**src/rtl/alu_seq.sv**
```systemverilog
// Handshaked sequential ALU for the ez8 core: one operation in flight, registered results.
// Define ALU_SEQ_MUL_EN to build the iterative shift-add multiplier for opcode 12.
module alu_seq #(
    parameter int WIDTH   = 8,
    parameter int SHIFT_W = $clog2(WIDTH)
) (
    input  logic             clk,
    input  logic             reset,
    input  logic             in_valid,
    output logic             in_ready,
    input  logic [3:0]       op,
    input  logic [WIDTH-1:0] a,
    input  logic [WIDTH-1:0] b,
    input  logic             cin,
    output logic             out_valid,
    input  logic             out_ready,
    output logic [WIDTH-1:0] result,
    output logic [WIDTH-1:0] result_hi,
    output logic             carry,
    output logic             zero,
    output logic             skip,
    output logic             illegal
);

    localparam logic [1:0] ST_IDLE = 2'd0;
    localparam logic [1:0] ST_BUSY = 2'd1;
    localparam logic [1:0] ST_DONE = 2'd2;

    localparam logic [3:0] OP_ADD  = 4'd0;
    localparam logic [3:0] OP_SUB  = 4'd1;
    localparam logic [3:0] OP_ADDC = 4'd2;
    localparam logic [3:0] OP_SUBC = 4'd3;
    localparam logic [3:0] OP_AND  = 4'd4;
    localparam logic [3:0] OP_OR   = 4'd5;
    localparam logic [3:0] OP_XOR  = 4'd6;
    localparam logic [3:0] OP_ANDN = 4'd7;
    localparam logic [3:0] OP_SHL  = 4'd8;
    localparam logic [3:0] OP_SHR  = 4'd9;
    localparam logic [3:0] OP_SRA  = 4'd10;
    localparam logic [3:0] OP_ROL  = 4'd11;
    localparam logic [3:0] OP_MUL  = 4'd12;
    localparam logic [3:0] OP_SKEQ = 4'd13;
    localparam logic [3:0] OP_SKNE = 4'd14;
    localparam logic [3:0] OP_SKLT = 4'd15;

    localparam logic [SHIFT_W:0] CNT_ONE = (SHIFT_W+1)'(1);
    localparam logic [SHIFT_W:0] CNT_MUL = (SHIFT_W+1)'(WIDTH);

    logic [1:0]       state_r;
    logic [SHIFT_W:0] cnt_r;
    logic [3:0]       op_r;
    logic [WIDTH-1:0] work_r;
    logic [WIDTH-1:0] result_r;
    logic [WIDTH-1:0] result_hi_r;
    logic             carry_r;
    logic             zero_r;
    logic             skip_r;
    logic             illegal_r;
`ifdef ALU_SEQ_MUL_EN
    logic [WIDTH-1:0] work_hi_r;
    logic [WIDTH-1:0] mcand_r;
    logic [WIDTH:0]   mul_sum_s;
`endif

    logic             accept_s;
    logic [WIDTH-1:0] b_op_s;
    logic             cin_op_s;
    logic [WIDTH:0]   sum_s;
    logic             go_busy_s;
    logic [WIDTH-1:0] one_res_s;
    logic             one_carry_s;
    logic             one_skip_s;
    logic             one_illegal_s;
    logic [WIDTH-1:0] step_work_s;
    logic [WIDTH-1:0] step_hi_s;
    logic             step_carry_s;
    logic [SHIFT_W-1:0] shamt_s;

    assign in_ready  = (state_r == ST_IDLE) || ((state_r == ST_DONE) && out_ready);
    assign accept_s  = in_valid && in_ready;
    assign shamt_s   = b[SHIFT_W-1:0];
    assign out_valid = (state_r == ST_DONE);
    assign result    = result_r;
    assign result_hi = result_hi_r;
    assign carry     = carry_r;
    assign zero      = zero_r;
    assign skip      = skip_r;
    assign illegal   = illegal_r;

    // Operand conditioning for the shared WIDTH+1 bit adder
    always_comb begin
        b_op_s   = b;
        cin_op_s = 1'b0;
        case (op)
            OP_SUB:  begin b_op_s = ~b; cin_op_s = 1'b1; end
            OP_ADDC: begin b_op_s = b;  cin_op_s = cin;  end
            OP_SUBC: begin b_op_s = ~b; cin_op_s = cin;  end
            default: begin b_op_s = b;  cin_op_s = 1'b0; end
        endcase
        sum_s = {1'b0, a} + {1'b0, b_op_s} + {{WIDTH{1'b0}}, cin_op_s};
    end

    // Single-cycle results and the decision to enter the iterative path
    always_comb begin
        one_res_s     = a;
        one_carry_s   = 1'b0;
        one_skip_s    = 1'b0;
        one_illegal_s = 1'b0;
        go_busy_s     = 1'b0;
        case (op)
            OP_ADD, OP_SUB, OP_ADDC, OP_SUBC: begin
                one_res_s   = sum_s[WIDTH-1:0];
                one_carry_s = sum_s[WIDTH];
            end
            OP_AND:  one_res_s = a & b;
            OP_OR:   one_res_s = a | b;
            OP_XOR:  one_res_s = a ^ b;
            OP_ANDN: one_res_s = a & ~b;
            OP_SHL, OP_SHR, OP_SRA, OP_ROL: go_busy_s = (shamt_s != '0);
`ifdef ALU_SEQ_MUL_EN
            OP_MUL:  go_busy_s = 1'b1;
`else
            OP_MUL: begin
                one_res_s     = '0;
                one_illegal_s = 1'b1;
            end
`endif
            OP_SKEQ: one_skip_s = (a == b);
            OP_SKNE: one_skip_s = (a != b);
            OP_SKLT: one_skip_s = (a < b);
            default: one_res_s = a;
        endcase
    end

    // One iteration of the held shift/rotate or shift-add multiply
    always_comb begin
        step_work_s  = work_r;
        step_hi_s    = '0;
        step_carry_s = 1'b0;
`ifdef ALU_SEQ_MUL_EN
        mul_sum_s    = {1'b0, work_hi_r} + (work_r[0] ? {1'b0, mcand_r} : {(WIDTH+1){1'b0}});
`endif
        case (op_r)
            OP_SHL: begin
                step_work_s  = {work_r[WIDTH-2:0], 1'b0};
                step_carry_s = work_r[WIDTH-1];
            end
            OP_SHR: begin
                step_work_s  = {1'b0, work_r[WIDTH-1:1]};
                step_carry_s = work_r[0];
            end
            OP_SRA: begin
                step_work_s  = {work_r[WIDTH-1], work_r[WIDTH-1:1]};
                step_carry_s = work_r[0];
            end
            OP_ROL: begin
                step_work_s  = {work_r[WIDTH-2:0], work_r[WIDTH-1]};
                step_carry_s = work_r[WIDTH-1];
            end
`ifdef ALU_SEQ_MUL_EN
            OP_MUL: begin
                step_work_s = {mul_sum_s[0], work_r[WIDTH-1:1]};
                step_hi_s   = mul_sum_s[WIDTH:1];
            end
`endif
            default: step_work_s = work_r;
        endcase
    end

    // Control FSM, iteration registers and the registered result bank
    always_ff @(posedge clk) begin
        if (reset) begin
            state_r     <= ST_IDLE;
            cnt_r       <= '0;
            op_r        <= 4'd0;
            work_r      <= '0;
            result_r    <= '0;
            result_hi_r <= '0;
            carry_r     <= 1'b0;
            zero_r      <= 1'b0;
            skip_r      <= 1'b0;
            illegal_r   <= 1'b0;
`ifdef ALU_SEQ_MUL_EN
            work_hi_r   <= '0;
            mcand_r     <= '0;
`endif
        end else if (accept_s) begin
            op_r <= op;
            if (go_busy_s) begin
                state_r <= ST_BUSY;
                work_r  <= a;
                cnt_r   <= (op == OP_MUL) ? CNT_MUL : {1'b0, shamt_s};
`ifdef ALU_SEQ_MUL_EN
                work_hi_r <= '0;
                mcand_r   <= b;
`endif
            end else begin
                state_r     <= ST_DONE;
                result_r    <= one_res_s;
                result_hi_r <= '0;
                carry_r     <= one_carry_s;
                zero_r      <= (one_res_s == '0);
                skip_r      <= one_skip_s;
                illegal_r   <= one_illegal_s;
            end
        end else begin
            case (state_r)
                ST_BUSY: begin
                    work_r <= step_work_s;
                    cnt_r  <= cnt_r - CNT_ONE;
`ifdef ALU_SEQ_MUL_EN
                    work_hi_r <= step_hi_s;
`endif
                    if (cnt_r == CNT_ONE) begin
                        state_r     <= ST_DONE;
                        result_r    <= step_work_s;
                        result_hi_r <= step_hi_s;
                        carry_r     <= step_carry_s;
                        zero_r      <= (step_work_s == '0);
                        skip_r      <= 1'b0;
                        illegal_r   <= 1'b0;
                    end else begin
                        state_r <= ST_BUSY;
                    end
                end
                ST_DONE: state_r <= out_ready ? ST_IDLE : ST_DONE;
                default: state_r <= ST_IDLE;
            endcase
        end
    end

endmodule

```
**config.mk**
```make
export PLATFORM = ihp-sg13g2
export DESIGN_NAME = alu_seq
export DESIGN_NICKNAME = d
export VERILOG_FILES = /design/src/rtl/alu_seq.sv
export SDC_FILE = /design/constraint.sdc
export NUM_CORES = 1
export LEC_CHECK = 0
export BUFFER_PORTS_ARGS = -buffer_cell sg13g2_buf_4
export CORE_UTILIZATION = 40
export CTS_CLUSTER_SIZE = 6
export DETAILED_ROUTE_END_ITERATION = 16
export PLACE_DENSITY_LB_ADDON = 0.05
export SYNTH_ARGS = -nofsm -noshare
export SYNTH_HDL_FRONTEND = slang
export SYNTH_SLANG_ARGS = --single-unit
```
**constraint.sdc**
```tcl
create_clock -name clk -period 5.25 [get_ports clk]
set_input_delay 0.2625 -clock clk [delete_from_list [all_inputs] [get_ports clk]]
set_output_delay 0.2625 -clock clk [all_outputs]
set_load 0.02 [all_outputs]
```
Yosys cells after proc, flatten, opt, wreduce, memory -nomap -nowiden
Cells that the tools add are included.
- add/sub/neg operators: 3
- magnitude comparators: 1
- eq/ne operators: 26
- multiplexer cells: 43
- bitwise operators: 5
- reduce and logical (&&, ||, !) cells: 18
- operators by type and width (cell ; number):
    2-to-1 mux 8 bit ; 12
    == test 4 bit (second input constant) ; 12
    case mux 8 bit (6 select lines) ; 1
    case mux 8 bit (4 select lines) ; 1
    2-to-1 mux 1 bit ; 17
    bitwise AND 8 bit ; 2
    == test 4 x 3 -> 1 bit (second input constant) ; 4
    zero test 8 bit ; 2
    2-to-1 mux 4 bit ; 4
    adder 8 x 8 -> 9 bit ; 1
    adder 9 x 1 -> 9 bit ; 1
    == test 4 x 1 -> 1 bit (second input constant) ; 2
    == test 4 x 2 -> 1 bit (second input constant) ; 2
    == test 8 bit ; 1
    < comparator 8 bit ; 1
    2-to-1 mux 2 bit ; 4
    inequality test 8 bit ; 1
    NOT 8 bit ; 1
    OR 8 bit ; 1
    OR reduction 2 bit ; 4
    OR reduction 4 bit ; 2
    bitwise XOR 8 bit ; 1
    zero test 4 bit ; 1
    case mux 1 bit (2 select lines) ; 2
    other kinds (14) ; 16
- register bits after elaboration: 38
- input bits: 25
- word-level logic and storage cells: 106

Depth between registers and ports, before layout
Gate-level depths: netlist of run 1.
- depth in word-level cells: 9
- gate-level depth with buffers: 13
- gate-level depth less buffers: 10

Worst setup path before layout of run 1
OpenSTA, ideal clock, no wires.
- path kind: input port to flip-flop
- start point: in op[1]
- end point: reg result_r[6] (netlist: result[6])
- setup time: 0.134 ns
- arrival: 1.759 ns
- slack: 3.356 ns
- stages on the path: 12
- buffers on the path: 2
- path through: buf_4 -> mux2_1 -> and3_2 -> a221oi_1 -> nor3_2 -> a221oi_1 -> buf_4 -> nand2_2 -> a221oi_1 -> nand3b_1 -> and4_1 -> nor4_2
- longest elaborated chain between the ends: 8
- elaborated cells on any way between the ends: 27
- classes of those cells: add/sub (2); eq/ne (13); mux (6); reduce/logical (6)
- ends and longest elaborated chain (what ; line ; text):
    start, declared ; 11 ; input logic [3:0] op,
    == test 4 x 1 -> 1 bit / == test 4 x 2 -> 1 bit (equally long branches) ; 94, 110 ;
    OR reduction 2 bit (no line) ; -- ;
    2-to-1 mux 8 bit ; -- ;
    adder 8 x 8 -> 9 bit ; 100 ; sum_s = {1'b0, a} + {1'b0, b_op_s} + {{WIDTH{1'b0}}, cin_op_s};
    adder 9 x 1 -> 9 bit ; 100 ;
    case mux 8 bit (6 select lines) ; 110 ; case (op)
    2-to-1 mux 8 bit ; 189 ; if (go_busy_s) begin
    2-to-1 mux 8 bit ; 187 ; end else if (accept_s) begin
    end signal, assigned ; 199 ; result_r <= one_res_s;
    end signal, assigned ; 216 ; result_r <= step_work_s;
    end, declared ; 53 ; logic [WIDTH-1:0] result_r;
Parallel ways exist; a longest one is shown, timed or not. The select of a mux whose other input is x is not followed.
A chain may end at the register's enable or synchronous reset.

Final worst setup path of run 1
- start point: in op[3]
- end point: reg zero_r (netlist: zero)
- longest elaborated chain between the ends: 9
- elaborated cells on any way between the ends: 28
- classes of those cells: add/sub (2); eq/ne (13); mux (6); reduce/logical (7)
- ends and longest elaborated chain (what ; line ; text):
    == test 4 x 1 -> 1 bit / == test 4 x 2 -> 1 bit (equally long branches) ; 94, 110 ;
    OR reduction 2 bit (no line) ; -- ;
    2-to-1 mux 8 bit ; -- ;
    adder 8 x 8 -> 9 bit ; 100 ;
    adder 9 x 1 -> 9 bit ; 100 ;
    case mux 8 bit (6 select lines) ; 110 ;
    zero test 8 bit ; 202 ; zero_r <= (one_res_s == '0);
    2-to-1 mux 1 bit ; 189 ;
    2-to-1 mux 1 bit ; 187 ;
    end signal, assigned ; 202 ;
    end signal, assigned ; 219 ; zero_r <= (step_work_s == '0);
    end, declared ; 56 ; logic zero_r;
Parallel ways exist; a longest one is shown, timed or not. The select of a mux whose other input is x is not followed.

==> run metrics, run 1 <==
routed via count=between 3000 and 4000; Final Hold Viols=0; worst reg2reg endpoint=zero$_SDFFE_PP0P_; Required @ worst endpoint=roughly 5.3 ns; height of the die=~160 µm; largest net degree at the start of global routing=9; register area share after synthesis=0.236; worst min-delay path class=in -> reg; Startpoint Class=input pin; synthesized flop and latch total=30; clock transition at the registers of the reported paths=around 0.04 ns; worst r2r src=cnt_r[0]$_SDFFE_PP0P_; Starting Density=0.415; Netlist Area Pre-Place=0.00624 mm²; Top Ports=47; CTS Root Cell=buf_4; Worst Setup SP=op[3]; Final Setup Violations=0; R2R setup slack=approximately 3.6 ns; post-CTS setup repair buffer count=0; kind of end point of the critical path=flop; IO buf count=38; Post-route DRC=0; WL Metal4=464 µm; CTS Sinks=30; Initial DRT Pass Iterations=4; DRT antenna net count=0; R2R depth=10; Multi-input gate area=about 0.0041 mm²; max-fanout violation count=0; wl on Metal2=around 7400 µm; crit-path max FO=8; Fillers=987; Primary FF master, synth=dfrbpq_1; WL final=between 15000 and 20000 µm; CTS tree=done; unrepaired setup endpoints after global routing=no; end point of the critical path=zero$_SDFFE_PP0P_; Clock Tree Buf Depth=2; Peak Freq=403 MHz; critical path type=in -> reg; vias per cell=about 6.5; DR WL Metal3=7470 µm; Synth warnings=1; initial antenna violation count=0; Skew-Pair Late Insertion Delay=approximately 0.22 ns; crit path DAT=between 2 and 3 ns; hold_buf cts=0; Rows=32; Core Area=0.0150 mm²; Final Slew Violations=0; post-detail-place hpwl=between 10000 and 15000 µm; Post-Syn Area per Cell=roughly 12 µm²; PD cells=around 95 mW/mm²; max_cap viols=0; Synth Instances=about 510; worst rel slew slack=0.810; Final nets=between 600 and 700; final critical-path share of the clock period=0.473; vias in the first global route=3830; first-pass GRT wire length=about 24000 µm; antenna diode count=0; VDD IR max=2.47 mV; area occupied by registers=approximately 0.0015 mm²; H-Tree Depth=3; Hold Slack=just under 0.2 ns; P_leak=about 0.53 µW; library cells used by synthesis=38; die area=0.0256 mm²; Well Taps=0; gp weighted congestion=between 0.5 and 0.6; # resized after CTS=0; Setup TNS=0 ns; share of cells above drive strength 1=0.0981; Hold Path Origin=reset; DIE WIDTH=between 150 and 200 µm; global route total overflow=0; area delta synth->final=10.6%; initial drt markers=287; routed len/inst=around 26 µm; Worst Tran Pin Value=between 0.4 and 0.5 ns; gr usage total=0.0823; Num CTS Buffers=9; skew final=0.00563 ns; status=complete, no violations; post-layout min period=approximately 2.5 ns
## worst min path at each step
| stage | endpoint | slack, ns | cells after the start |
|---|---|---|---|
| after floorplan | op_r[3]$_SDFFE_PP0P_ | 0.28 | 2 |
| after global placement | skip$_SDFFE_PP0P_ | 0.29 | 2 |
| after detailed placement | skip$_SDFFE_PP0P_ | 0.29 | 2 |
| after CTS | result[7]$_SDFFE_PP0P_ | 0.18 | 2 |
| after global routing | result[7]$_SDFFE_PP0P_ | 0.17 | 2 |
| final | result[7]$_SDFFE_PP0P_ | 0.20 | 2 |
## kinds of logic (layout without fill, tap and decap cells)
family / Yosys count / after routing / share of synthesized area
flops: 30 / 30 / 0.236
compound gates: 169 / 169 / 0.274
xor+xnor: 18 / 18 / 0.0419
simple gates: 201 / 201 / 0.286
mux: 17 / 17 / 0.0495
buf+inv: 76 / 108 / 0.111
other cells: 2 / 38 / 0.00233
## through the flow
step	instance area, µm²	instances	util	setup WS [ns]	total power, µW
6_report	6900	581	0.459	2.77	655
5_1_grt	6900	581	0.459	2.62	690
4_1_cts	6900	581	0.459	2.84	657
3_5_place_dp	6760	570	0.449	2.61	535
3_3_place_gp	6760	570	0.449	2.72	534
2_1_floorplan	6500	549	-	3.36	485
## where the power goes
group	internal (µW)	switching [µW]
Clock	63.7	56.1
Sequential	330	8.06
Combinational	78.7	118
## layout by cell type (no fill, tap or decap), types with 8 or more instances in the layout
cell type,synthesis,routed
nand2_1,38,38
a21o_1,14,14
nor3_1,16,16
nand3_1,13,13
inv_1,18,20
and2_1,17,17
mux2_1,17,17
tielo,1,8
a22oi_1,16,16
nor2_1,50,50
o21ai_1,58,58
a221oi_1,16,16
dfrbpq_1,30,30
nor2b_1,12,12
buf_4,6,47
xor2_1,9,9
nand2b_1,16,16
tiehi,1,30
buf_1,41,40
a21oi_1,63,63
xnor2_1,9,9
## critical path, cell delays in order
cell      delay (ns)
buf_4           0.09
buf_1           0.17
or2_1           0.18
buf_1           0.18
nor2_2          0.11
a221oi_1        0.23
a21oi_1         0.11
a221oi_1        0.40
nand3_1         0.31
and3_1          0.16
a22oi_1         0.12
nand4_1         0.14
o21ai_1         0.10
## registers in the layout (all words and copies together), names as in the netlist
name	flops
carry	1
cnt_r	4
illegal	1
op_r	4
result	8
skip	1
state_r	2
work_r	8
zero	1
## final cells by class
type                            count  area share
Clock inverter                      2     0.00158
Tie cell                           38      0.0400
Clock buffer                        9      0.0189
Inverter                           19      0.0153
Timing Repair Buffer               78       0.122
Sequential cell                    30       0.213
Multi-Input combinational cell    405       0.589
## layer usage
| layer | track usage | up-vias | part of all wire |
|---|---|---|---|
| Metal1 | - | 1911 | - |
| Metal2 | 0.196 | 1746 | 0.48 |
| Metal3 | 0.139 | 96 | 0.49 |
| Metal4 | 0.000888 | 2 | 0.030 |
| Metal5 | 0 | - | 0.000065 |
## synth_stat cells, types with 9 or more instances
cell,number,area [µm²]
buf_1,41,298
nor2_1,50,363
dfrbpq_1,30,1470
nor2b_1,12,109
nand2b_1,16,145
a21oi_1,63,572
a221oi_1,16,232
nand2_1,38,276
and2_1,17,154
a21o_1,14,178
xor2_1,9,131
inv_1,18,98.0
a22oi_1,16,174
o21ai_1,58,526
mux2_1,17,308
nor3_1,16,145
nand3_1,13,118
xnor2_1,9,131
(Power assumes the default switching activity.)
==> run 2: changes to the inputs <==
clock period = 2.4 ns   (was 5.25 ns; I/O delays follow)
==> run 2 against run 1 <==
Utilization is 0.29 points higher. Flip-flop and latch count stayed put. Count of clock-buffer cells in the layout stayed put. First-iteration DRC count is 9.1% higher. Sequential share of layout area is 0.13 points lower. Critical endpoint unchanged. Largest cell class unchanged. Largest power group unchanged.
==> run metrics, run 2 (synthesis gave the netlist of run 1 again) <==
Final Slew Violations=0; largest net degree at the start of global routing=9; worst min-delay path class=in -> reg; status=complete, no violations; WL Metal4=approximately 580 µm; vias per cell=6.36; Core Area=approximately 0.015 mm²; clock transition at the registers of the reported paths=0.04 ns; routed via count=3734; Buf/Inv on CP=1; worst rel slew slack=0.807; Peak Freq=~510 MHz; WP depth=11; hold_buf cts=0; post-detail-place hpwl=between 10000 and 15000 µm; DR WL Metal3=7110 µm; DRT antenna net count=0; post-CTS setup repair buffer count=0; max_cap viols=0; CP most frequent cell=a221oi_1; skew final=around 0.0037 ns; CP delay by family, top=compound AO/OA/AOI/OAI gates; initial drt markers=313; Num CTS Buffers=9; antenna diode count=0; Final Setup Violations=0; CP Cell Sequence=buf_4 > xor2_1 > nor3_2 > a221oi_1 > nor2_1 > a221oi_1 > nand3_1 > and3_1 > a22oi_1 > nand4_1 > o21ai_1; DIE WIDTH=approximately 160 µm; share of cells above drive strength 1=0.0971; WL final=around 15000 µm; global route total overflow=0; vias in the first global route=about 3800; crit path DAT=between 2 and 2.5 ns; Rows=32; VDD IR max=approximately 3.6 mV; die area=around 0.026 mm²; max-fanout violation count=0; Initial DRT Pass Iterations=4; Starting Density=0.415; CTS tree=done; wl on Metal2=7560 µm; IO buf count=38; Startpoint Class=input pin; CTS Sinks=30; Top Ports=47; most frequent cells in the layout=a21oi_1 (63), o21ai_1 (58), nor2_1 (50), buf_4 (47), buf_1 (46); H-Tree Depth=3; R2R depth=10; post-route cell area=0.00694 mm²; crit-path max FO=8; Final nets=around 610; Required @ worst endpoint=2.49 ns; critical path type=in -> reg; CTS Root Cell=buf_4; PD cells=a little over 200 mW/mm²; initial antenna violation count=0; # resized after CTS=0; dpl cell area=0.00680 mm²; unrepaired setup endpoints after global routing=no; height of the die=roughly 160 µm; routed len/inst=26.0 µm; first-pass GRT wire length=roughly 24000 µm; area delta synth->final=11.3%; Worst Tran Pin Value=between 0.4 and 0.5 ns; post-layout min period=1.96 ns; R2R setup slack=roughly 0.63 ns; Hold Slack=approximately 0.050 ns; P_leak=0.522 µW; largest stage delay on the critical path=0.42 ns; Setup TNS=0 ns; Crit-path slowest cell=a221oi_1; final critical-path share of the clock period=0.815; Skew-Pair Late Insertion Delay=around 0.22 ns; Well Taps=0; WHS Path Cells=2; gp weighted congestion=a little over 0.5; Clock Tree Buf Depth=2; kind of end point of the critical path=flop; gr usage total=0.0816; Post-route DRC=0; commonest non-fill, non-tap cell in the layout=a21oi_1; Fillers=1000; Final Hold Viols=0
[run 2: cell count changes in the layout (fill, tap and decap cells not counted), sizes merged]
cell | before | now
buf | 87 | 93
[run 2: worst paths after layout]
path,endpoint,from
min reg2reg,skip$_SDFFE_PP0P_,skip$_SDFFE_PP0P_
max,zero$_SDFFE_PP0P_,a[1]
max reg2reg,zero$_SDFFE_PP0P_,cnt_r[0]$_SDFFE_PP0P_
min,result[7]$_SDFFE_PP0P_,reset
[run 2: per-layer routing]
metal	vias to the layer above	GRT usage	part of all wire
Metal5	-	0	0
Metal4	0	0.00213	0.038
Metal3	93	0.135	0.47
Metal2	1719	0.197	0.50
Metal1	1922	-	-
[run 2: power by group]
| part | internal, µW | switching (µW) |
|---|---|---|
| logic | 174 | 256 |
| registers | 722 | 18.6 |
| clock network | 139 | 123 |
[run 2: through the flow]
step | total power (µW) | std cells | utilization | setup slack [ns]
3_3_place_gp | 1170 | 576 | 0.452 | 0.270
6_report | 1430 | 587 | 0.462 | 0.444
2_1_floorplan | 1060 | 549 | - | 0.649
4_1_cts | 1440 | 587 | 0.462 | 0.483
3_5_place_dp | 1170 | 576 | 0.452 | 0.230
5_1_grt | 1510 | 587 | 0.462 | 0.189
[run 2: layout make-up]
type | instances | area, µm² | area share
Clock buffer | 9 | 131 | 0.0188
Clock inverter | 2 | 10.9 | 0.00157
Inverter | 19 | 105 | 0.0152
Multi-Input combinational cell | 405 | 4060 | 0.585
Sequential cell | 30 | 1470 | 0.212
Tie cell | 38 | 276 | 0.0397
Timing Repair Buffer | 84 | 885 | 0.128
[run 2: worst register-to-register path: stages, from the launching register on]
cell and delay [ns]:
dfrbpq_1 0.22, inv_1 0.06, nor4_1 0.21, nand2_1 0.19, nand2_1 0.22, o21ai_1 0.10
nor2_1 0.07, nand3_1 0.08, nor4_1 0.21, nand4_1 0.18, o21ai_1 0.10
